`src/rtl/pwm_multi_ch.sv`:
```
// Multi-channel PWM generator: one shared period counter, per-channel duty
// compare, shadow registers that load glitch-free at the period boundary.
//
// Counter direction
//   state    | meaning
//   DIR_UP   | counting up (edge mode always stays here)
//   DIR_DOWN | center mode, falling half of the period
module pwm_multi_ch #(
  parameter int                CH_NUM     = 4,
  parameter int                CNT_W      = 16,
  parameter int                PERIOD_DEF = 50000,
  parameter int                DUTY_DEF   = 30000,
  parameter logic [CH_NUM-1:0] INV        = '0
) (
  input  logic              sys_clk,
  input  logic              rst_n,
  input  logic              en_i,
  input  logic              center_mode_i,
  input  logic              cfg_we_i,
  input  logic [3:0]        cfg_addr_i,
  input  logic [CNT_W-1:0]  cfg_wdata_i,
  output logic [CH_NUM-1:0] pwm_out_o,
  output logic              period_tick_o
);

  typedef enum logic {DIR_UP, DIR_DOWN} dir_e;

  localparam logic [CNT_W-1:0] PER_RST  = CNT_W'(PERIOD_DEF);
  localparam logic [CNT_W-1:0] DUTY_RST = CNT_W'(DUTY_DEF);
  localparam logic [CNT_W-1:0] ONE      = CNT_W'(1);

  logic [CNT_W-1:0]             per_sh_q, per_sh_d, per_q, per_d;
  logic [CH_NUM-1:0][CNT_W-1:0] duty_sh_q, duty_sh_d, duty_q, duty_d;
  logic                         center_q, center_d;
  logic [CNT_W-1:0]             cnt_q, cnt_d;
  dir_e                         dir_q, dir_d;
  logic [CH_NUM-1:0]            pwm_q, pwm_d;
  logic                         start_q, start_d;
  logic                         tick_q, tick_d;

  logic             per_zero, boundary, load, run;
  logic [CNT_W-1:0] per_last;

  // Shadow register writes; addresses beyond the last channel fall through.
  always_comb begin
    per_sh_d  = per_sh_q;
    duty_sh_d = duty_sh_q;
    if (cfg_we_i) begin
      if (cfg_addr_i == 4'd0) per_sh_d = cfg_wdata_i;
      for (int i = 0; i < CH_NUM; i++) begin
        if (cfg_addr_i == 4'(i + 1)) duty_sh_d[i] = cfg_wdata_i;
      end
    end
  end

  // Counter sequencing, boundary detection and active-register load.
  always_comb begin
    per_zero = (per_q == '0);
    per_last = per_q - ONE;
    boundary = !per_zero &&
               (center_q ? (dir_q == DIR_DOWN && cnt_q == '0) : (cnt_q == per_last));
    // Idle or zero-period keeps the active set tracking the shadow set every cycle.
    load     = !en_i || per_zero || boundary;
    cnt_d    = cnt_q;
    dir_d    = dir_q;
    if (load) begin
      // Every period (and every mode switch) restarts from 0 counting up.
      cnt_d = '0;
      dir_d = DIR_UP;
    end else if (!center_q || dir_q == DIR_UP) begin
      if (center_q && cnt_q == per_last) dir_d = DIR_DOWN;
      else                               cnt_d = cnt_q + ONE;
    end else begin
      cnt_d = cnt_q - ONE;
    end
    // Forward shadow next-state so a write in the boundary cycle is not lost.
    per_d    = load ? per_sh_d      : per_q;
    duty_d   = load ? duty_sh_d     : duty_q;
    center_d = load ? center_mode_i : center_q;
  end

  // Duty compare and tick; tick is delayed one extra cycle to line up with the
  // first output cycle of the new period.
  always_comb begin
    run = en_i && !per_zero;
    for (int i = 0; i < CH_NUM; i++) begin
      pwm_d[i] = (run && (cnt_q < duty_q[i])) ^ INV[i];
    end
    start_d = run && boundary;
    tick_d  = run && start_q;
  end

  // State registers.
  always_ff @(posedge sys_clk or negedge rst_n) begin
    if (!rst_n) begin
      per_sh_q  <= PER_RST;
      per_q     <= PER_RST;
      duty_sh_q <= {CH_NUM{DUTY_RST}};
      duty_q    <= {CH_NUM{DUTY_RST}};
      center_q  <= 1'b0;
      cnt_q     <= '0;
      dir_q     <= DIR_UP;
      pwm_q     <= INV;
      start_q   <= 1'b0;
      tick_q    <= 1'b0;
    end else begin
      per_sh_q  <= per_sh_d;
      per_q     <= per_d;
      duty_sh_q <= duty_sh_d;
      duty_q    <= duty_d;
      center_q  <= center_d;
      cnt_q     <= cnt_d;
      dir_q     <= dir_d;
      pwm_q     <= pwm_d;
      start_q   <= start_d;
      tick_q    <= tick_d;
    end
  end

  assign pwm_out_o     = pwm_q;
  assign period_tick_o = tick_q;

endmodule

```
`config.mk`:
```
export PLATFORM = asap7
export DESIGN_NAME = pwm_multi_ch
export DESIGN_NICKNAME = d
export VERILOG_FILES = /design/src/rtl/pwm_multi_ch.sv
export SDC_FILE = /design/constraint.sdc
export NUM_CORES = 1
export LEC_CHECK = 0
export BUFFER_PORTS_ARGS = -buffer_cell BUFx2_ASAP7_75t_R
export CORE_ASPECT_RATIO = 0.75
export CORE_MARGIN = 1
export CORE_UTILIZATION = 50
export CORNER = TC
export DETAILED_ROUTE_END_ITERATION = 16
export HOLD_SLACK_MARGIN = 5.0
export PLACE_DENSITY = 0.74
export SYNTH_ARGS = -nofsm -noshare
export SYNTH_HDL_FRONTEND = slang
export SYNTH_SLANG_ARGS = --single-unit
```
`constraint.sdc`:
```
# times in ps, capacitances in fF
create_clock -name sys_clk -period 1425 [get_ports sys_clk]
set_input_delay 71.25 -clock sys_clk [delete_from_list [all_inputs] [get_ports sys_clk]]
set_output_delay 71.25 -clock sys_clk [all_outputs]
set_load 5 [all_outputs]
```
==> results.py, run 1 <==
metrics = {
    "cts": {
        "cts_tree": "done",
        "clockRootBuffer": "BUFx4",
        "htree_levels": 4,
        "ctsLongestPathBuffers": 2,
        "numCtsBuffers": 17,
        "clk_pin_slew_ps": 21,
        "post_cts_resized": 0,
        "cts_sinks": 184,
        "clk_latency_ps": 90,
    },
    "timing": {
        "period_minus_slack_ps": 654.1,
        "rsz0062_at_grt": "no",
        "holdWs_ps": 12.23,
        "relSlewSlack_pct": 21.12,
        "max_freq_mhz": 1529,
        "min_period_over_period_pct": 45.90,
        "hold_violations": 0,
        "fin_setup_tns_ps": 0,
        "tightest_slew_ps": 252.4,
        "finalSetupViolations": 0,
        "skew_ps": 6.944,
        "slew_violations": 0,
    },
    "hold_path": {
        "holdPathStages": 2,
        "hold_end": "duty_sh_q[36]",
        "hold_path.class": "input port to flop",
        "min-delay-start": "cfg_wdata_i[4]",
    },
    "synthesis": {
        "synth-seq-cells": 184,
        "synth_area_um2": 152.0,
        "yosys_warnings": 1,
        "synth.avg_cell_area_um2": 0.1514,
        "synthArstFlopShare_pct": 100.0,
        "netlist_instances": 1004,
        "ys_seq_area_share_pct": 45.89,
        "synth_cell_types": 47,
        "synth_ff_type": "DFFASRHQNx1",
    },
    "drt": {
        "route.layer.m2.wl_mm": 1.193,
        "drt_wl_total_mm": 2.948,
        "route.vias.total": 10011,
        "highest_layer": "M5",
        "dr_wl_m3_mm": 1.361,
        "drtIter0Drc": 339,
        "first_pass_iters": 4,
        "ant_nets": 0,
        "wl_m4_um": 359,
        "wl_per_cell_um": 2.257,
        "vias_per_cell": 7.665,
        "drc": 0,
    },
    "run": {
        "maxCapViolations": 0,
    },
    "power_and_ir_drop": {
        "p_leak_nw": 116.2,
        "p_per_area_mw_per_mm2": 2428,
        "ir_drop_uv": 1142,
        "p_total_uw": 407.7,
    },
    "critical_path": {
        "end_kind": "flop",
        "worstReg2RegEnd": "duty_q[11]",
        "cp_common_cell": "AND5x2",
        "path_cells": "AND4x1, AND5x2, XNOR2x1, AND5x2, AND5x2, AO211x2, BUFx6f, AND2x2, AO21x1",
        "worst-path-max-fanout": 90,
        "rr_worst_depth": 9,
        "start_kind": "flop",
        "reg2reg_from": "per_q[5]",
        "slowest_delay_ps": 122,
        "crit_arrival_ps": 723,
        "crit_required_ps": 1494,
        "crit_type": "flop to flop",
        "critPathSlowestCell": "DFFASRHQNx1",
        "rrSetupSlack_ps": 771,
    },
    "die": {
        "die_area_um2": 378.4,
        "die_w_um": 22.13,
        "core_area_um2": 298.3,
        "die_y_um": 17.10,
        "row_count": 55,
        "start_util_pct": 50.95,
        "num_io_pins": 30,
    },
    "layout": {
        "area_growth_pct": 10.48,
        "postLayoutCellArea_um2": 167.9,
        "final_cell_count_no_fill": 1306,
        "num-fill-cells": 1509,
        "drive_above_1_share_pct": 30.02,
        "final_cell_mix": "DFFASRHQNx1, TIEHIx1, NAND2x1",
        "multi_input_area_um2": 73.15,
        "antenna-diode-count": 0,
        "final_nets": 1209,
        "regArea_um2": 69.75,
    },
    "place": {
        "portBuffers": 29,
        "post_dp_cell_area_um2": 160.5,
        "place_hpwl_mm": 2.011,
        "gp_congestion": 0.5677,
        "dp_cells": 1270,
    },
    "global_routing": {
        "grt_overflow": 0,
        "track_usage_pct": 9.649,
        "grt_start_max_net_pins": 106,
        "grt_pass1_vias": 8582,
        "grt_pass1_wl_mm": 4.593,
    },
    "outcome": {
        "status": "completed",
    },
}
[metal layers]
layer  vias to the layer above  global-route usage, %
M1                        3575                      -
M2                        5734                  26.04
M3                         659                  17.38
M4                          43                  2.815
M5                           0                  1.483
M6                           0                      0
M7                           -                      0
[cells by family after synthesis]
family / synth area share [%]
AOI/OAI and AO/OA: 20.55
xor gates and xnor gates: 5.295
adders and majority gates: 1.688
buffers and inverters: 5.957
DFF: 45.89
other: 0.02878
and+or+nand+nor: 20.59
[area by class of cell]
class	instances	area share (%)
clock buffer	20	2.353
inverter	74	1.927
clock inverter	12	1.476
tie	184	4.793
multi-input combinational	680	43.56
sequential	184	41.54
tap	110	1.910
timing repair buffer	42	2.448
[synthesized netlist by cell type (4+ instances only)]
library cell,number,area share [%]
AOI211x1,5,0.58
AO32x1,4,0.31
AOI22x1,4,0.38
AO21x1,95,5.5
AOI21x1,10,0.77
AO22x1,14,1.2
OR3x1,26,1.5
OA211x2,15,1.2
DFFASRHQNx1,184,46
AND3x1,21,1.2
XNOR2x2,35,3.7
OR2x2,10,0.58
INVx1,74,2.1
AO21x2,4,0.27
AND2x2,65,3.7
AO31x2,5,0.77
NOR2x1,34,2.0
AND2x4,8,0.77
BUFx3,4,0.23
MAJx2,18,1.6
OAI21x1,23,1.8
BUFx2,45,2.2
AND5x1,6,0.46
BUFx4f,5,0.38
AND4x1,11,0.74
OR5x1,6,0.46
OA21x2,94,6.3
XOR2x2,13,1.4
NAND2x1,118,6.8
OR4x1,7,0.47
BUFx6f,11,1.1
AND5x2,7,1.3
[how the worst max path moves through the flow]
stage              from    endpoint  slack (ps)  cells after the start
4_1_cts        per_q[5]   duty_q[6]         816                      9
3_5_place_dp   per_q[5]  duty_q[48]         815                      9
2_1_floorplan  center_q   cnt_q[10]         932                     13
6_report       per_q[5]  duty_q[11]         771                      9
3_3_place_gp   center_q   cnt_q[10]         824                     11
5_1_grt        per_q[5]  duty_q[11]         755                      9
[worst max-delay path, delay by kind of cell (launching register included)]
family | cells | cell delay (ps)
simple gates | 5 | 248
flops | 1 | 122
compound gates | 2 | 93
buf+inv | 1 | 59
xor+xnor | 1 | 27
[state kept, by name, summed over array words and instances, names as in the netlist]
signal         flops
per_sh_q          16
per_q             16
pwm_out_o          4
duty_sh_q         64
center_q           1
period_tick_o      1
duty_q            64
cnt_q             16
dir_q              1
start_q            1
[repair_timing]
| action | 4_1_cts | 5_1_grt |
|---|---|---|
| hold buffers | 1 | 1 |
| setup buffers | 0 | 0 |
| hold endpoints to repair | 7 | 1 |
[power by group]
| group | switching [mW] | internal (mW) | total [mW] | leakage (nW) |
|---|---|---|---|---|
| Combinational | 0.0429 | 0.0490 | 0.0920 | 74.6 |
| Clock | 0.0663 | 0.0637 | 0.130 | 7.80 |
| Sequential | 0.0211 | 0.164 | 0.186 | 33.8 |
[stage by stage]
step           worst slack [ps]  util [%]
5_1_grt                   754.8     56.30
3_5_place_dp              814.8     53.80
4_1_cts                   815.6     55.98
6_report                  770.9     56.30
3_3_place_gp              823.9     53.80
2_1_floorplan             932.1         -
No activity file was read; power rests on OpenSTA's default activity.
==> inputs of run 2 (changes only) <==
PLACE_DENSITY = 0.77   (was 0.74)
clock period = 580 ps   (was 1425 ps; I/O delays follow)
==> run 2 against run 1 <==
Effect of this change:
- total power up 150%
- highest routed layer unchanged
- clock skew up 3.4 ps
- critical path type unchanged
- worst setup slack worse by 710 ps
- critical path depth unchanged
- wire length up 2.3%
- utilization up 1.9 points
- clock power up 150%
- count of clock-buffer cells in the layout down 1
- via count up 3.4%
- cell area up 3.4%
- fmax up 26%
- sequential share of layout area down 1.4 points
==> results.py, run 2 (synthesis gave the netlist of run 1 again) <==
metrics = {
    "outcome": {
        "status": "completed",
    },
    "die": {
        "num_io_pins": 30,
        "core_area_um2": 298.3,
        "start_util_pct": 50.95,
        "die_y_um": 17.10,
        "die_w_um": 22.13,
        "row_count": 55,
        "die_area_um2": 378.4,
    },
    "layout": {
        "final_util_pct": 58.22,
        "final_nets": 1284,
        "final_cell_count_no_fill": 1381,
        "area_growth_pct": 14.25,
        "num-fill-cells": 1419,
        "antenna-diode-count": 0,
        "final_cell_mix": "DFFASRHQNx1, TIEHIx1, NAND2x1",
        "top_regs": "duty_q: 64 flops, duty_sh_q: 64 flops",
        "drive_above_1_share_pct": 34.15,
    },
    "power_and_ir_drop": {
        "p_switching_uw": 330.0,
        "sw_frac_of_total_pct": 32.46,
        "p_leak_nw": 122.6,
        "internal_power_uw": 686.5,
        "p_per_area_mw_per_mm2": 5854,
        "seq_power_share_pct": 44.5,
        "power_frac_comb_pct": 23.7,
        "pwr-share-clk_pct": 31.8,
        "ir_drop_uv": 2164,
    },
    "cts": {
        "numCtsBuffers": 17,
        "htree_levels": 4,
        "clk_latency_ps": 92,
        "ctsLongestPathBuffers": 2,
        "clockRootBuffer": "BUFx4",
        "cts_tree": "done",
        "cts_sinks": 184,
        "clk_pin_slew_ps": 20,
    },
    "timing": {
        "relSlewSlack_pct": 33.73,
        "fin_setup_tns_ps": 0,
        "rsz0062_at_grt": "no",
        "max_freq_mhz": 1922,
        "hold_violations": 0,
        "min_period_over_period_pct": 89.72,
        "period_minus_slack_ps": 520.4,
        "tightest_slew_ps": 212.1,
        "finalSetupViolations": 0,
        "slew_violations": 0,
        "skew_ps": 10.36,
    },
    "place": {
        "gp_congestion": 0.5751,
        "portBuffers": 29,
        "place_hpwl_mm": 2.073,
        "dp_cells": 1283,
    },
    "drt": {
        "drt_wl_total_mm": 3.015,
        "wl_per_cell_um": 2.183,
        "drtIter0Drc": 378,
        "drc": 0,
        "vias_per_cell": 7.495,
        "route.vias.total": 10350,
        "first_pass_iters": 3,
        "ant_nets": 0,
    },
    "critical_path": {
        "worst-path-max-fanout": 72,
        "reg2reg_from": "per_q[0]",
        "endpoint": "duty_q[11]",
        "end_kind": "flop",
        "rr_worst_depth": 9,
        "worstReg2RegEnd": "duty_q[11]",
        "rrSetupSlack_ps": 60,
        "crit_arrival_ps": 588,
        "cp-startpoint": "per_q[0]",
        "crit_type": "flop to flop",
        "start_kind": "flop",
        "crit_required_ps": 648,
    },
    "global_routing": {
        "track_usage_pct": 9.896,
        "grt_start_max_net_pins": 119,
        "grt_overflow": 0,
        "grt_pass1_vias": 8953,
        "grt_pass1_wl_mm": 4.752,
    },
    "run": {
        "maxCapViolations": 0,
    },
    "hold_path": {
        "hold_path.class": "input port to flop",
    },
}
==> run 2: cell type report <==
type,count,area (um2),area share (%)
clock buffer,19,3.776,2.174
timing repair buffer,117,9.550,5.499
inverter,74,3.237,1.864
sequential,184,69.75,40.16
clock inverter,13,2.945,1.696
tie,184,8.048,4.634
tap,110,3.208,1.847
multi-input combinational,680,73.15,42.12
==> run 2: power by group through the flow <==
stage                     sequential, mW  combinational (mW)  clock, mW
after CTS                          0.452               0.239      0.324
after detailed placement           0.460               0.227          0
after global placement             0.460               0.224          0
after floorplan                    0.450               0.204          0
after global routing               0.456               0.252      0.334
final                              0.453               0.241      0.323
==> run 2: metal layers <==
| metal | share of wire [%] | routed length, um | GRT usage [%] |
|---|---|---|---|
| M4 | 12 | 376 | 2.328 |
| M5 | 1.6 | 48 | 1.835 |
| M3 | 47 | 1408 | 18.38 |
| M2 | 39 | 1182 | 26.29 |
| M7 | 0 | 0 | 0 |
| M6 | 0 | 0 | 0 |
==> run 2: critical path, stage by stage (launching register included) <==
cell and delay [ps]:
DFFASRHQNx1 94, AND5x2 81, AND5x2 51, XOR2x1 23, AND5x2 40, AND5x2 45
AO211x2 38, BUFx24 30, AND2x2 39, AO21x1 16
==> run 2: how the worst min path moves through the flow <==
stage	start	slack, ps	cells past startpoint	to
global placement	rst_n	46	1	duty_sh_q[41]
finish	cfg_wdata_i[11]	8	4	duty_sh_q[27]
CTS	cfg_wdata_i[11]	5	4	duty_sh_q[27]
detailed placement	rst_n	47	1	duty_sh_q[25]
global route	cfg_wdata_i[15]	5	4	duty_sh_q[31]
floorplan	rst_n	2	0	duty_q[10]
==> run 2: timing repair <==
action,in CTS,in global routing
hold endpoints to repair,194,6
setup buffers,0,0
hold buffers,64,2
==> run 2: through the flow <==
stage          setup WS (ps)  area [um2]  hold WS, ps  power, mW
6_report               59.60       173.7        8.049      1.017
5_1_grt                58.93       173.7        5.106      1.042
4_1_cts                70.68       173.5        5.440      1.015
3_5_place_dp           87.25       162.0        47.06     0.6875
3_3_place_gp           97.96       162.0        46.15     0.6832
2_1_floorplan          87.11       160.0        2.332     0.6541
==> inputs of run 3 (changes only) <==
CORE_ASPECT_RATIO = 1.2   (was 0.75)
==> run 3 against run 2 <==
Effect of this change:
- critical path depth stayed put
- count of clock-buffer cells in the layout up 4
- utilization decreased by 0.91 points
- worst setup slack worse by 16 ps
- clock power fell by 9.6%
- global-route usage down 0.20 points
- via count is 2.6% lower
- sequential cell count did not move
- sequential power about the same
- first-iteration DRC count decreased by 28%
- critical endpoint is now duty_q[56]
==> results.py, run 3 (synthesis gave the netlist of run 1 again) <==
metrics = {
    "timing": {
        "period_minus_slack_ps": 536.2,
        "fin_setup_tns_ps": 0,
        "holdWs_ps": 8.576,
        "finalSetupViolations": 0,
        "tightest_slew_ps": 259.4,
        "min_period_over_period_pct": 92.44,
        "rsz0062_at_grt": "no",
        "relSlewSlack_pct": 18.92,
        "hold_violations": 0,
        "slew_violations": 0,
        "skew_ps": 6.100,
        "fin_ws_ps": 43.82,
        "max_freq_mhz": 1865,
    },
    "layout": {
        "final_cell_mix": "DFFASRHQNx1, TIEHIx1, NAND2x1",
        "antenna-diode-count": 0,
        "top_regs": "duty_q: 64 flops, duty_sh_q: 64 flops",
        "area_growth_pct": 13.12,
        "multi_input_area_um2": 73.15,
        "final_nets": 1278,
        "regArea_um2": 69.75,
        "num-fill-cells": 1494,
        "drive_above_1_share_pct": 33.78,
    },
    "critical_path": {
        "worst-path-max-fanout": 67,
        "slowest_delay_ps": 93,
        "end_kind": "flop",
        "path_delay_family": "simple AND/OR/NAND/NOR gates",
        "cp_num_buf_inv": 1,
        "reg2reg_from": "per_q[0]",
        "critPathSlowestCell": "DFFASRHQNx1",
        "crit_type": "flop to flop",
        "rrSetupSlack_ps": 44,
        "worstReg2RegEnd": "duty_q[56]",
        "rr_worst_depth": 9,
        "cp_common_cell": "AND5x2",
        "crit_required_ps": 645,
        "start_kind": "flop",
        "crit_arrival_ps": 602,
        "path_cells": "AND5x2, AND5x2, XOR2x1, AND5x2, AND5x2, AO211x2, BUFx6f, AND2x2, AO21x1",
    },
    "drt": {
        "first_pass_iters": 4,
        "drt_wl_total_mm": 2.978,
        "ant_nets": 0,
        "route.vias.total": 10081,
        "wl_per_cell_um": 2.121,
        "drtIter0Drc": 272,
        "vias_per_cell": 7.180,
        "drc": 0,
    },
    "cts": {
        "clk_latency_ps": 87,
        "htree_levels": 4,
        "post-cts-setup-buffers": 0,
        "cts_sinks": 184,
        "clockRootBuffer": "BUFx4",
        "numCtsBuffers": 17,
        "clk_pin_slew_ps": 16,
        "cts_tree": "done",
        "ctsLongestPathBuffers": 2,
    },
    "power_and_ir_drop": {
        "p_switching_uw": 297.3,
        "seq_power_share_pct": 46.1,
        "power_frac_comb_pct": 24.2,
        "p_per_area_mw_per_mm2": 5699,
        "internal_power_uw": 682.5,
        "ir_drop_uv": 1838,
        "sw_frac_of_total_pct": 30.34,
        "pwr-share-clk_pct": 29.8,
        "p_leak_nw": 120.8,
    },
    "run": {
        "maxCapViolations": 0,
    },
    "place": {
        "dp_slack_ps": 74.45,
        "portBuffers": 29,
        "place_hpwl_mm": 2.041,
        "gp_congestion": 0.5775,
    },
    "die": {
        "start_util_pct": 50.66,
        "row_count": 70,
        "core_area_um2": 300.1,
        "die_area_um2": 378.0,
        "num_io_pins": 30,
        "die_w_um": 17.92,
        "die_y_um": 21.10,
    },
    "global_routing": {
        "grt_start_max_net_pins": 100,
        "grt_pass1_vias": 9020,
        "track_usage_pct": 9.699,
        "grt_overflow": 0,
        "grt_pass1_wl_mm": 4.739,
    },
    "hold_path": {
        "hold_path.class": "input port to flop",
        "min-delay-start": "cfg_wdata_i[11]",
        "holdPathStages": 4,
        "hold_end": "duty_sh_q[43]",
    },
    "outcome": {
        "status": "completed",
    },
}
run 3: how the worst max path moves through the flow:
stage / start / endpoint / cells after the start
CTS: per_q[0] / duty_q[11] / 9
finish: per_q[0] / duty_q[56] / 9
floorplan: center_q / cnt_q[10] / 13
detailed placement: per_q[0] / duty_q[11] / 9
global route: per_q[0] / duty_q[56] / 9
global placement: per_q[0] / duty_q[11] / 9
run 3: power by group through the flow:
stage | logic [mW] | registers (mW) | clock network (mW)
2_1_floorplan | 0.204 | 0.450 | 0
3_3_place_gp | 0.224 | 0.458 | 0
3_5_place_dp | 0.227 | 0.459 | 0
4_1_cts | 0.235 | 0.451 | 0.295
5_1_grt | 0.248 | 0.454 | 0.306
6_report | 0.237 | 0.451 | 0.292
run 3: timing repair:
item / in CTS / in global routing
endpoints found under the hold margin: 181 / 13
hold buffers: 50 / 6
resized for setup: 0 / 0
endpoints found under the setup margin: 0 / 0
run 3: metrics by stage:
step,std cells,total power [mW],utilization [%],cell area [um2]
floorplan,1187,0.6541,-,160.0
global placement,1317,0.6819,54.30,162.9
detailed placement,1317,0.6858,54.30,162.9
CTS,1398,0.9812,57.16,171.5
global route,1404,1.008,57.30,171.9
finish,1404,0.9800,57.30,171.9
run 3: worst reg2reg max path, stage delays in order, from the launching register on:
cell	delay, ps
DFFASRHQNx1	93
AND5x2	82
AND5x2	53
XOR2x1	23
AND5x2	40
AND5x2	45
AO211x2	36
BUFx6f	33
AND2x2	94
AO21x1	16
run 3: final cells by class:
| type | count | share of cell area (%) |
|---|---|---|
| timing repair buffer | 111 | 5.088 |
| tap | 140 | 2.374 |
| tie | 184 | 4.681 |
| clock buffer | 23 | 2.408 |
| clock inverter | 8 | 0.4579 |
| sequential | 184 | 40.57 |
| inverter | 74 | 1.882 |
| multi-input combinational | 680 | 42.54 |
run 3: layer usage:
metal,track usage (%),wire [um]
M7,0,0
M6,0,0
M5,2.487,76
M4,1.471,260
M3,20.77,1595
M2,22.47,1046
